### config.mk
export PLATFORM = ihp-sg13g2
export DESIGN_NAME = fetch_unit
export DESIGN_NICKNAME = d
export VERILOG_FILES = /design/src/rtl/fetch_unit.sv
export SDC_FILE = /design/constraint.sdc
export NUM_CORES = 1
export LEC_CHECK = 0
export BUFFER_PORTS_ARGS = -buffer_cell sg13g2_buf_4
export CORE_AREA = 25 25 297 300
export CTS_CLUSTER_DIAMETER = 100
export CTS_CLUSTER_SIZE = 4
export DETAILED_ROUTE_END_ITERATION = 10
export DIE_AREA = 0 0 322 325
export PLACE_DENSITY = 0.74
export SLEW_MARGIN = 30
export SYNTH_ARGS = -nofsm -noshare
export SYNTH_HDL_FRONTEND = slang
export SYNTH_HIERARCHICAL = 1
export SYNTH_SLANG_ARGS = --single-unit
### constraint.sdc
create_clock -name clk -period 2.2 [get_ports clk]
set_clock_uncertainty 0.05 [all_clocks]
set_input_delay 0.44 -clock clk [delete_from_list [all_inputs] [get_ports clk]]
set_output_delay 0.44 -clock clk [all_outputs]
set_load 0.05 [all_outputs]
### src/rtl/fetch_unit.sv
// Instruction-fetch front end: sequential PC requests, in-order responses tagged with their PC,
// a DEPTH-entry instruction FIFO toward decode, and redirect/restart with stale-response discard.
module fetch_unit #(
    parameter int                XLEN         = 32,
    parameter int                ADDR_W       = 32,
    parameter int                DEPTH        = 4,
    parameter logic [ADDR_W-1:0] RESET_VECTOR = '0,
    parameter int unsigned       PC_STEP      = 32'd4
) (
    input  logic              clk,
    input  logic              reset,
    input  logic              reset_pc,
    input  logic              redirect_valid,
    input  logic [ADDR_W-1:0] redirect_addr,
    output logic              inst_mem_req_valid,
    output logic [ADDR_W-1:0] inst_mem_req_addr,
    input  logic              inst_mem_req_ack,
    input  logic              inst_mem_rsp_valid,
    input  logic [XLEN-1:0]   inst_mem_rsp_data,
    output logic              instr_valid,
    output logic [XLEN-1:0]   instr_data,
    output logic [ADDR_W-1:0] instr_pc,
    input  logic              instr_ready,
    output logic              busy
);
    localparam int PW = $clog2(DEPTH);
    localparam int CW = PW + 1;
    localparam logic [CW-1:0] DEPTH_C = CW'(DEPTH);
    localparam logic [1:0] S_IDLE  = 2'd0;
    localparam logic [1:0] S_FETCH = 2'd1;
    localparam logic [1:0] S_FLUSH = 2'd2;

    logic [1:0]        state_q, state_d;
    logic [ADDR_W-1:0] pc_q, pc_d;
    logic              req_valid_q, req_valid_d;
    logic              busy_q, busy_d;
    logic [CW-1:0]     out_q, out_d, disc_q, disc_d, cnt_q, cnt_d;
    logic [PW-1:0]     rd_q, rd_d, wr_q, wr_d, pq_rd_q, pq_rd_d, pq_wr_q, pq_wr_d;
    logic [XLEN-1:0]   fifo_data_q [DEPTH];
    logic [ADDR_W-1:0] fifo_pc_q   [DEPTH];
    logic [ADDR_W-1:0] pq_q        [DEPTH];
    logic              flush_s, acc_s, drop_s, wr_s, pop_s;

    // Next-state computation: counters, pointers, PC and FSM, with flush taking priority
    always_comb begin
        flush_s     = reset_pc || redirect_valid;
        acc_s       = req_valid_q && inst_mem_req_ack;
        drop_s      = inst_mem_rsp_valid && (disc_q != '0);
        wr_s        = inst_mem_rsp_valid && (disc_q == '0) && !flush_s;
        pop_s       = (cnt_q != '0) && instr_ready && !flush_s;
        state_d     = state_q;
        pc_d        = pc_q;
        out_d       = out_q;
        disc_d      = disc_q;
        cnt_d       = cnt_q;
        rd_d        = rd_q;
        wr_d        = wr_q;
        pq_rd_d     = pq_rd_q;
        pq_wr_d     = pq_wr_q;
        if (flush_s) begin
            if (reset_pc) begin
                pc_d = RESET_VECTOR;
            end else begin
                pc_d = redirect_addr & {{(ADDR_W-2){1'b1}}, 2'b00};
            end
            // every in-flight request (including one accepted now) becomes stale; a response now retires one
            disc_d  = disc_q + out_q + CW'(acc_s) - CW'(inst_mem_rsp_valid);
            out_d   = '0;
            cnt_d   = '0;
            rd_d    = '0;
            wr_d    = '0;
            pq_rd_d = '0;
            pq_wr_d = '0;
            state_d = (disc_d != '0) ? S_FLUSH : S_FETCH;
        end else begin
            if (acc_s) begin
                pc_d = pc_q + ADDR_W'(PC_STEP);
            end else begin
                pc_d = pc_q;
            end
            out_d   = out_q + CW'(acc_s) - CW'(wr_s);
            disc_d  = disc_q - CW'(drop_s);
            cnt_d   = cnt_q + CW'(wr_s) - CW'(pop_s);
            rd_d    = rd_q + PW'(pop_s);
            wr_d    = wr_q + PW'(wr_s);
            pq_rd_d = pq_rd_q + PW'(wr_s);
            pq_wr_d = pq_wr_q + PW'(acc_s);
            case (state_q)
                S_IDLE:  state_d = S_FETCH;
                S_FETCH: state_d = S_FETCH;
                S_FLUSH: state_d = (disc_d == '0) ? S_FETCH : S_FLUSH;
                default: state_d = S_IDLE;
            endcase
        end
        req_valid_d = !flush_s && (state_d == S_FETCH) &&
                      (({1'b0, cnt_d} + {1'b0, out_d}) < {1'b0, DEPTH_C});
        busy_d      = (state_d == S_FLUSH) || (out_d != '0);
    end

    // Control and status registers
    always_ff @(posedge clk) begin
        if (reset) begin
            state_q     <= S_IDLE;
            pc_q        <= RESET_VECTOR;
            req_valid_q <= 1'b0;
            busy_q      <= 1'b0;
            out_q       <= '0;
            disc_q      <= '0;
            cnt_q       <= '0;
            rd_q        <= '0;
            wr_q        <= '0;
            pq_rd_q     <= '0;
            pq_wr_q     <= '0;
        end else begin
            state_q     <= state_d;
            pc_q        <= pc_d;
            req_valid_q <= req_valid_d;
            busy_q      <= busy_d;
            out_q       <= out_d;
            disc_q      <= disc_d;
            cnt_q       <= cnt_d;
            rd_q        <= rd_d;
            wr_q        <= wr_d;
            pq_rd_q     <= pq_rd_d;
            pq_wr_q     <= pq_wr_d;
        end
    end

    // Storage: PC tag queue written at accept, instruction FIFO written at response
    always_ff @(posedge clk) begin
        if (acc_s && !flush_s) begin
            pq_q[pq_wr_q] <= pc_q;
        end
        if (wr_s) begin
            fifo_data_q[wr_q] <= inst_mem_rsp_data;
            fifo_pc_q[wr_q]   <= pq_q[pq_rd_q];
        end
    end

    assign inst_mem_req_valid = req_valid_q;
    assign inst_mem_req_addr  = pc_q;
    assign instr_valid        = (cnt_q != '0);
    assign instr_data         = instr_valid ? fifo_data_q[rd_q] : '0;
    assign instr_pc           = instr_valid ? fifo_pc_q[rd_q] : '0;
    assign busy               = busy_q;

    fetch_unit_chk #(.CW(CW), .DEPTH_C(DEPTH_C)) u_chk (
        .clk      (clk),
        .reset    (reset),
        .rsp_valid(inst_mem_rsp_valid),
        .cnt      (cnt_q),
        .out      (out_q),
        .disc     (disc_q)
    );
endmodule

// Protocol checks: credits never exceed DEPTH, and a kept response always has a request to match.
module fetch_unit_chk #(
    parameter int            CW      = 3,
    parameter logic [CW-1:0] DEPTH_C = '0
) (
    input logic          clk,
    input logic          reset,
    input logic          rsp_valid,
    input logic [CW-1:0] cnt,
    input logic [CW-1:0] out,
    input logic [CW-1:0] disc
);
    a_credit: assert property (@(posedge clk) disable iff (reset)
        (({1'b0, cnt} + {1'b0, out}) <= {1'b0, DEPTH_C}));
    a_rsp_has_req: assert property (@(posedge clk) disable iff (reset)
        (rsp_valid && (disc == '0)) |-> (out != '0));
endmodule

==> results of run 1 <==
power groups by stage:
stage / sequential (mW) / combinational (mW) / clock [mW]
after global placement: 11.0 / 1.02 / 0
after CTS: 10.9 / 1.05 / 11.5
after floorplan: 11.0 / 0.778 / 0
after global routing: 11.0 / 1.15 / 11.9
after detailed placement: 11.0 / 1.04 / 0
final: 10.9 / 1.06 / 11.5
state kept, by name (all words and copies together), names as in the netlist:
name,count
fifo_pc_q,120
rd_q,2
pq_wr_q,2
cnt_q,3
pq_q,120
busy,1
inst_mem_req_addr,30
out_q,3
fifo_data_q,128
pq_rd_q,2
inst_mem_req_valid,1
wr_q,2
state_q,2
disc_q,3
area by class of cell:
cell class	instances	area [um^2]	area share
Timing Repair Buffer	327	3770	0.0794
Sequential cell	419	20500	0.432
Inverter	16	87.1	0.00183
Multi-Input combinational cell	881	14200	0.299
Clock inverter	1	5.44	0.000115
Tie cell	423	3070	0.0646
Clock buffer	129	5830	0.123
worst max-delay path: cells and delay by family, from the launching register on:
kind	cells	cell delay (ns)
simple gates	1	0.09
mux	1	0.21
buf+inv	3	0.56
flops	1	0.29
routing by layer:
metal / global-route usage / vias up
Metal1: - / 6787
Metal2: 0.203 / 5878
Metal3: 0.137 / 202
Metal4: 0.000321 / 0
Metal5: 0 / -
per-stage QoR:
stage / setup slack (ns) / std cells / power (mW)
floorplan: 0.404 / 1904 / 11.7
global placement: 0.136 / 2066 / 12.0
detailed placement: 0.128 / 2066 / 12.1
CTS: 0.0669 / 2196 / 23.5
global route: 0.00401 / 2196 / 24.0
finish: 0.143 / 2196 / 23.5
worst max path at each step:
| stage | to | slack, ns | cells after the start |
|---|---|---|---|
| 2_1_floorplan | instr_data[12] | 0.40 | 5 |
| 3_3_place_gp | fifo_pc_q[1][8] | 0.14 | 9 |
| 3_5_place_dp | fifo_pc_q[1][6] | 0.13 | 9 |
| 4_1_cts | instr_pc[21] | 0.07 | 5 |
| 5_1_grt | instr_data[21] | 0.004 | 5 |
| 6_report | instr_data[14] | 0.14 | 5 |
Yosys cell counts (2+ instances only):
library cell / count / area share
o21ai_1: 42 / 0.010
and4_1: 6 / 0.0024
nor2b_1: 6 / 0.0015
mux4_1: 92 / 0.096
xor2_1: 9 / 0.0036
a21oi_1: 35 / 0.0087
nor4_1: 10 / 0.0030
buf_2: 30 / 0.0075
inv_1: 16 / 0.0024
buf_1: 99 / 0.020
xnor2_1: 12 / 0.0048
nand4_1: 17 / 0.0051
a22oi_1: 11 / 0.0033
nand3_1: 18 / 0.0045
and3_1: 10 / 0.0035
nor3_1: 19 / 0.0047
nand2b_1: 7 / 0.0017
dfrbpq_1: 419 / 0.56
or2_1: 4 / 0.00099
a21o_1: 11 / 0.0038
a221oi_1: 13 / 0.0052
nand3b_1: 2 / 0.00070
buf_8: 16 / 0.010
buf_4: 19 / 0.0076
mux2_1: 366 / 0.18
nor2_1: 54 / 0.011
and2_1: 75 / 0.019
or3_1: 3 / 0.0010
nand2_1: 54 / 0.011
nor3_2: 2 / 0.00089
logic make-up (layout without fill, tap and decap cells):
kind of cell    Yosys count  after routing  share of synthesized area
buf+inv                 181            473                     0.0486
flops                   419            419                      0.562
compound gates          112            112                     0.0314
mux                     458            458                      0.278
simple gates            290            290                     0.0713
xor+xnor                 21             21                    0.00835
other cells               2            423                   0.000397
cell usage in the layout, fill, tap and decap left out:
cell | netlist | final
nand3_1 | 18 | 18
mux2_1 | 366 | 366
a21oi_1 | 35 | 35
or2_1 | 4 | 4
buf_2 | 30 | 30
xor2_1 | 9 | 9
and2_1 | 75 | 75
and3_1 | 10 | 10
nor2b_1 | 6 | 6
inv_1 | 16 | 17
buf_1 | 99 | 118
nor3_1 | 19 | 19
or4_1 | 1 | 1
buf_4 | 19 | 174
a221oi_1 | 13 | 13
o21ai_1 | 42 | 42
nor2_1 | 54 | 54
nor4_2 | 1 | 1
nor4_1 | 10 | 10
dfrbpq_1 | 419 | 418
xnor2_1 | 12 | 12
a21o_1 | 11 | 11
nor3_2 | 2 | 2
nand4_1 | 17 | 17
nand2b_1 | 7 | 7
a22oi_1 | 11 | 11
buf_8 | 16 | 6
tiehi | 1 | 419
dfrbpq_2 | 0 | 1
mux4_1 | 92 | 92
buf_16 | 1 | 128
nand2_1 | 54 | 54
tielo | 1 | 4
nor2_2 | 1 | 1
or3_1 | 3 | 3
nand3b_1 | 2 | 2
and4_1 | 6 | 6
==> results_dict.tcl, run 1 <==
set metrics [dict create \
    cts_sinks 419 \
    dr_wl_metal3_mm 30.1 \
    grt_use_total 0.0835 \
    required_ns 1.71 \
    criticalPathCategory "flip-flop to output pin" \
    setup_tns_ns 0 \
    p_int_mw 19.8 \
    place_area_um2 41700 \
    drive_gt1_frac 0.156 \
    nFillCells 3257 \
    ant_nets 0 \
    netSwitchingPower_mw 3.64 \
    final-max-slew-violation-count 0 \
    min_period_over_period 0.935 \
    slowest_stage "dfrbpq_1" \
    die_x_um 322 \
    syn_inst 1483 \
    wl_metal2_mm 36.2 \
    fin_crit_ns 2.06 \
    dr.pass1.iters 4 \
    h-tree-depth 4 \
    ios 170 \
    p_leak_nw 2050 \
    worstReg2RegEnd "inst_mem_req_addr[28]" \
    cts_resized 1 \
    core_area_um2 73800 \
    path_cells "buf_2, buf_1, mux4_1, and2_1, buf_4" \
    final_nets 2261 \
    place_hpwl_mm 50.8 \
    grt_pass1_wl_mm 104 \
    drv_fanout 1 \
    syn_area_um2 36500 \
    clockPowerShare 0.488 \
    avgSynthCellArea_um2 24.6 \
    gp_congestion 0.534 \
    slew_headroom 0.792 \
    wl_metal4_mm 1.02 \
    clk_path_buf_depth 3 \
    syn2layout_area_growth_pct 30.1 \
    power.density_nw_per_um2 494 \
    root_buffer "buf_8" \
    ys_ff_latch 419 \
    routed.top_layer "Metal4" \
    synth_cell_type_count 36 \
    vdd_drop_max_uv 9200 \
    violations "max-fanout violations" \
    hold_path_depth 2 \
    maxCapViolations 0 \
    cts_tree "done" \
    worst-slew-pin-transition_ns 0.520 \
    io_buffer_count 163 \
    switching_share 0.155 \
    start_util 0.495 \
    hold-worst-slack_ns 0.157 \
    grt_max_degree 17 \
    ff2ff_setup_slack_ns 0.34 \
    rsz0062_at_grt "false" \
    num_vias 12867 \
    ys_seq_area_frac 0.562 \
    r2r.worst_path.cells 7 \
    status "finished, violations left" \
    postCtsSetupBuffers 0 \
    grt_overflow 0 \
    hold_violations 0 \
    slowest_delay_ns 0.29 \
    cp-start-kind "flip-flop" \
    tap_cells 0 \
    post-route-util 0.643 \
    cts_buffers 122 \
    vias_per_cell 5.86 \
    post_drt_wl_per_cell_um 30.7 \
    holdCritStartpoint "reset" \
    clkTransAtPathRegs_ns 0.02 \
    fmax_mhz 486 \
    ys_warn_count 3 \
    drtIter0Drc 661 \
    hold_buffers 0 \
    setup_violations 0 \
    die-height_um 325 \
    power_frac_seq 0.466 \
    grt_pass1_vias 14148 \
    p_comb_frac 0.045 \
    drc 0 \
    crit_start "rd_q[1]" \
    arrival_ns 1.57 \
    wirelength_mm 67.4 \
    ys_dominant_reg_cell "dfrbpq_1" \
    rows 72 \
    antennaDiodeCount 0 \
    endpoint_kind "output pin" \
    dieArea_um2 105000 \
    worst_hold_path.endpoint "inst_mem_req_addr[3]" \
    min_path_type "input pin to flip-flop" \
    cp_max_fo 8 \
    clkLatencyLatePin_ns 0.41 \
    antenna_found_initial 0 \
    reg2reg_from "inst_mem_req_addr[5]" \
    fin_area_um2 47500 \
]
Power figures use the tool's default switching activity.
==> run 2: changes to the inputs <==
--- a/config.mk
+++ b/config.mk
@@ -6,12 +6,13 @@
 export NUM_CORES = 1
 export LEC_CHECK = 0
 export BUFFER_PORTS_ARGS = -buffer_cell sg13g2_buf_4
-export CORE_AREA = 25 25 297 300
+export CORE_AREA = 25 25 275 278
 export CTS_CLUSTER_DIAMETER = 100
 export CTS_CLUSTER_SIZE = 4
 export DETAILED_ROUTE_END_ITERATION = 10
-export DIE_AREA = 0 0 322 325
-export PLACE_DENSITY = 0.74
+export DIE_AREA = 0 0 300 303
+export GPL_TIMING_DRIVEN = 1
+export PLACE_DENSITY = 0.85
 export SLEW_MARGIN = 30
 export SYNTH_ARGS = -nofsm -noshare
 export SYNTH_HDL_FRONTEND = slang
==> constraint.sdc (replaced) <==
create_clock -name clk -period 2.03 [get_ports clk]
set_clock_uncertainty 0.05 [all_clocks]
set_input_delay 0.406 -clock clk [delete_from_list [all_inputs] [get_ports clk]]
set_output_delay 0.406 -clock clk [all_outputs]
set_load 0.05 [all_outputs]
==> run 2 against run 1 <==
  * The flow still finishes with violations (max-fanout violations)
  * Total power up 8.7%
  * Worst setup slack worse by 0.034 ns
  * Global-route usage up 1.9 points
  * Via count up 4.2%
  * Non-clock buffer count up 16
  * Clock power up 9%
  * Wire length up 6.0%
  * Final cell count up 0.73%
  * Critical path depth unchanged
  * Largest cell class unchanged
  * Largest power group unchanged
  * Highest routed layer is now Metal5
==> results_dict.tcl, run 2 (synthesis gave the netlist of run 1 again) <==
set metrics [dict create \
    core_area_um2 62200 \
    slew_headroom 0.841 \
    grt_pass1_vias 14503 \
    cpLargestDelayFamily "buffers and inverters" \
    cp-start-kind "flip-flop" \
    worstReg2RegEnd "inst_mem_req_addr[28]" \
    rows 66 \
    dr.pass1.iters 5 \
    clkLatencyLatePin_ns 0.41 \
    nFillCells 2144 \
    grt_overflow 0 \
    die_x_um 300 \
    min_period_over_period 0.946 \
    cts_sinks 419 \
    hold_violations 0 \
    reg2reg_from "inst_mem_req_addr[2]" \
    largest_reg_flops 128 \
    vdd_drop_max_uv 35300 \
    final_nets 2277 \
    grt_max_degree 17 \
    drive_gt1_frac 0.162 \
    tap_cells 0 \
    wl_metal2_mm 40.0 \
    cp_num_buf_inv 3 \
    dr_wl_metal3_mm 29.4 \
    worst-slew-pin-transition_ns 0.398 \
    min_path_type "input pin to flip-flop" \
    status "finished, violations left" \
    rsz0062_at_grt "false" \
    place_hpwl_mm 50.6 \
    use_metal4 0.00223 \
    busiest_layer "Metal2" \
    maxCapViolations 0 \
    ff2ff_setup_slack_ns 0.25 \
    grt_pass1_wl_mm 110 \
    setup_violations 0 \
    grtUsagemetal3 0.153 \
    regMostFlops "fifo_data_q" \
    finalPower_mw 25.5 \
    antennaDiodeCount 0 \
    arrival_ns 1.47 \
    hold_buffers 0 \
    ios 170 \
    root_buffer "buf_8" \
    hold-worst-slack_ns 0.0992 \
    grt_use_total 0.102 \
    setup_tns_ns 0 \
    drtIter0Drc 697 \
    cp_max_fo 8 \
    gp_congestion 0.535 \
    layout_common_cells "tiehi (419), dfrbpq_1 (418), mux2_1 (366)" \
    endpoint_kind "output pin" \
    clkTransAtPathRegs_ns 0.02 \
    h-tree-depth 4 \
    syn2layout_area_growth_pct 30.5 \
    crit_cells 5 \
    antenna_found_initial 0 \
    top_regs "fifo_data_q: 128 flops, fifo_pc_q: 120 flops, pq_q: 120 flops" \
    power.density_nw_per_um2 535 \
    wirelength_mm 71.4 \
    globalRoutemetal2Util 0.265 \
    final-max-slew-violation-count 0 \
    wl_metal4_mm 1.96 \
    multi_input_area_um2 14200 \
    die-height_um 303 \
    slowest_delay_ns 0.29 \
    r2r.worst_path.cells 7 \
    post_drt_wl_per_cell_um 32.3 \
    crit_start "rd_q[0]" \
    start_util 0.588 \
    drv_fanout 1 \
    vias_per_cell 6.06 \
    fin_crit_ns 1.92 \
    dieArea_um2 90900 \
    violations "max-fanout violations" \
    ant_nets 0 \
    slowest_stage "mux4_1" \
    drc 0 \
    p_leak_nw 1360 \
    ff_latch_area_um2 20500 \
    cts_buffers 122 \
    layout_commonest_cell "tiehi" \
    cp-endpoint "instr_data[15]" \
    cts_tree "done" \
    path_cells "buf_8, buf_2, mux4_1, and2_1, buf_4" \
    fmax_mhz 521 \
    criticalPathCategory "flip-flop to output pin" \
    clk_path_buf_depth 3 \
    num_vias 13412 \
    required_ns 1.57 \
    io_buffer_count 163 \
]
-- run 2: cell types whose count changed in the layout (fill, tap and decap cells not counted) --
| cell | delta |
|---|---|
| buf_8 | +4 |
| buf_4 | -5 |
| or3_2 | +1 |
| buf_1 | +1 |
| or3_1 | -1 |
| buf_2 | +16 |
-- run 2: worst min path at each step --
stage | endpoint | from | depth (start not counted) | slack, ns
after floorplan | pq_q[1][13] | pq_q[1][13] | 2 | 0.21
after global placement | pq_q[1][13] | pq_q[1][13] | 2 | 0.22
after detailed placement | pq_q[1][13] | pq_q[1][13] | 2 | 0.23
after CTS | inst_mem_req_addr[3] | reset | 2 | 0.06
after global routing | inst_mem_req_addr[3] | reset | 2 | 0.05
final | inst_mem_req_addr[3] | reset | 2 | 0.1
-- run 2: area by class of cell --
type | count | area share
Sequential cell | 419 | 0.431
Multi-Input combinational cell | 881 | 0.298
Clock buffer | 129 | 0.122
Timing Repair Buffer | 343 | 0.0828
Tie cell | 423 | 0.0644
Inverter | 16 | 0.00183
Clock inverter | 1 | 0.000114
-- run 2: power breakdown --
group          internal (mW)  switching (mW)  total, mW
registers               11.7           0.157       11.9
clock network           9.14            3.33       12.5
logic                  0.628           0.540       1.17
total                   21.5            4.02       25.5
-- run 2: per-layer routing --
metal   share of wire  up-vias
Metal1              -     6806
Metal2           0.56     6295
Metal3           0.41      305
Metal4          0.027        6
Metal5        0.00031        -
-- run 2: repair_timing --
item                       in CTS  in global routing
resized for setup               8                  3
setup endpoints to repair      46                 29
gates cloned                    0                  0
pin swaps                       0                  0
setup buffers                   0                  3
-- run 2: stage by stage --
| stage | setup WS (ns) | utilization | cell area [um^2] | instances |
|---|---|---|---|---|
| floorplan | 0.268 | - | 39600 | 1904 |
| global placement | 0.185 | 0.672 | 41800 | 2079 |
| detailed placement | 0.130 | 0.672 | 41800 | 2079 |
| CTS | 0.0292 | 0.767 | 47600 | 2209 |
| global route | 0.000240 | 0.767 | 47700 | 2212 |
| finish | 0.109 | 0.767 | 47700 | 2212 |
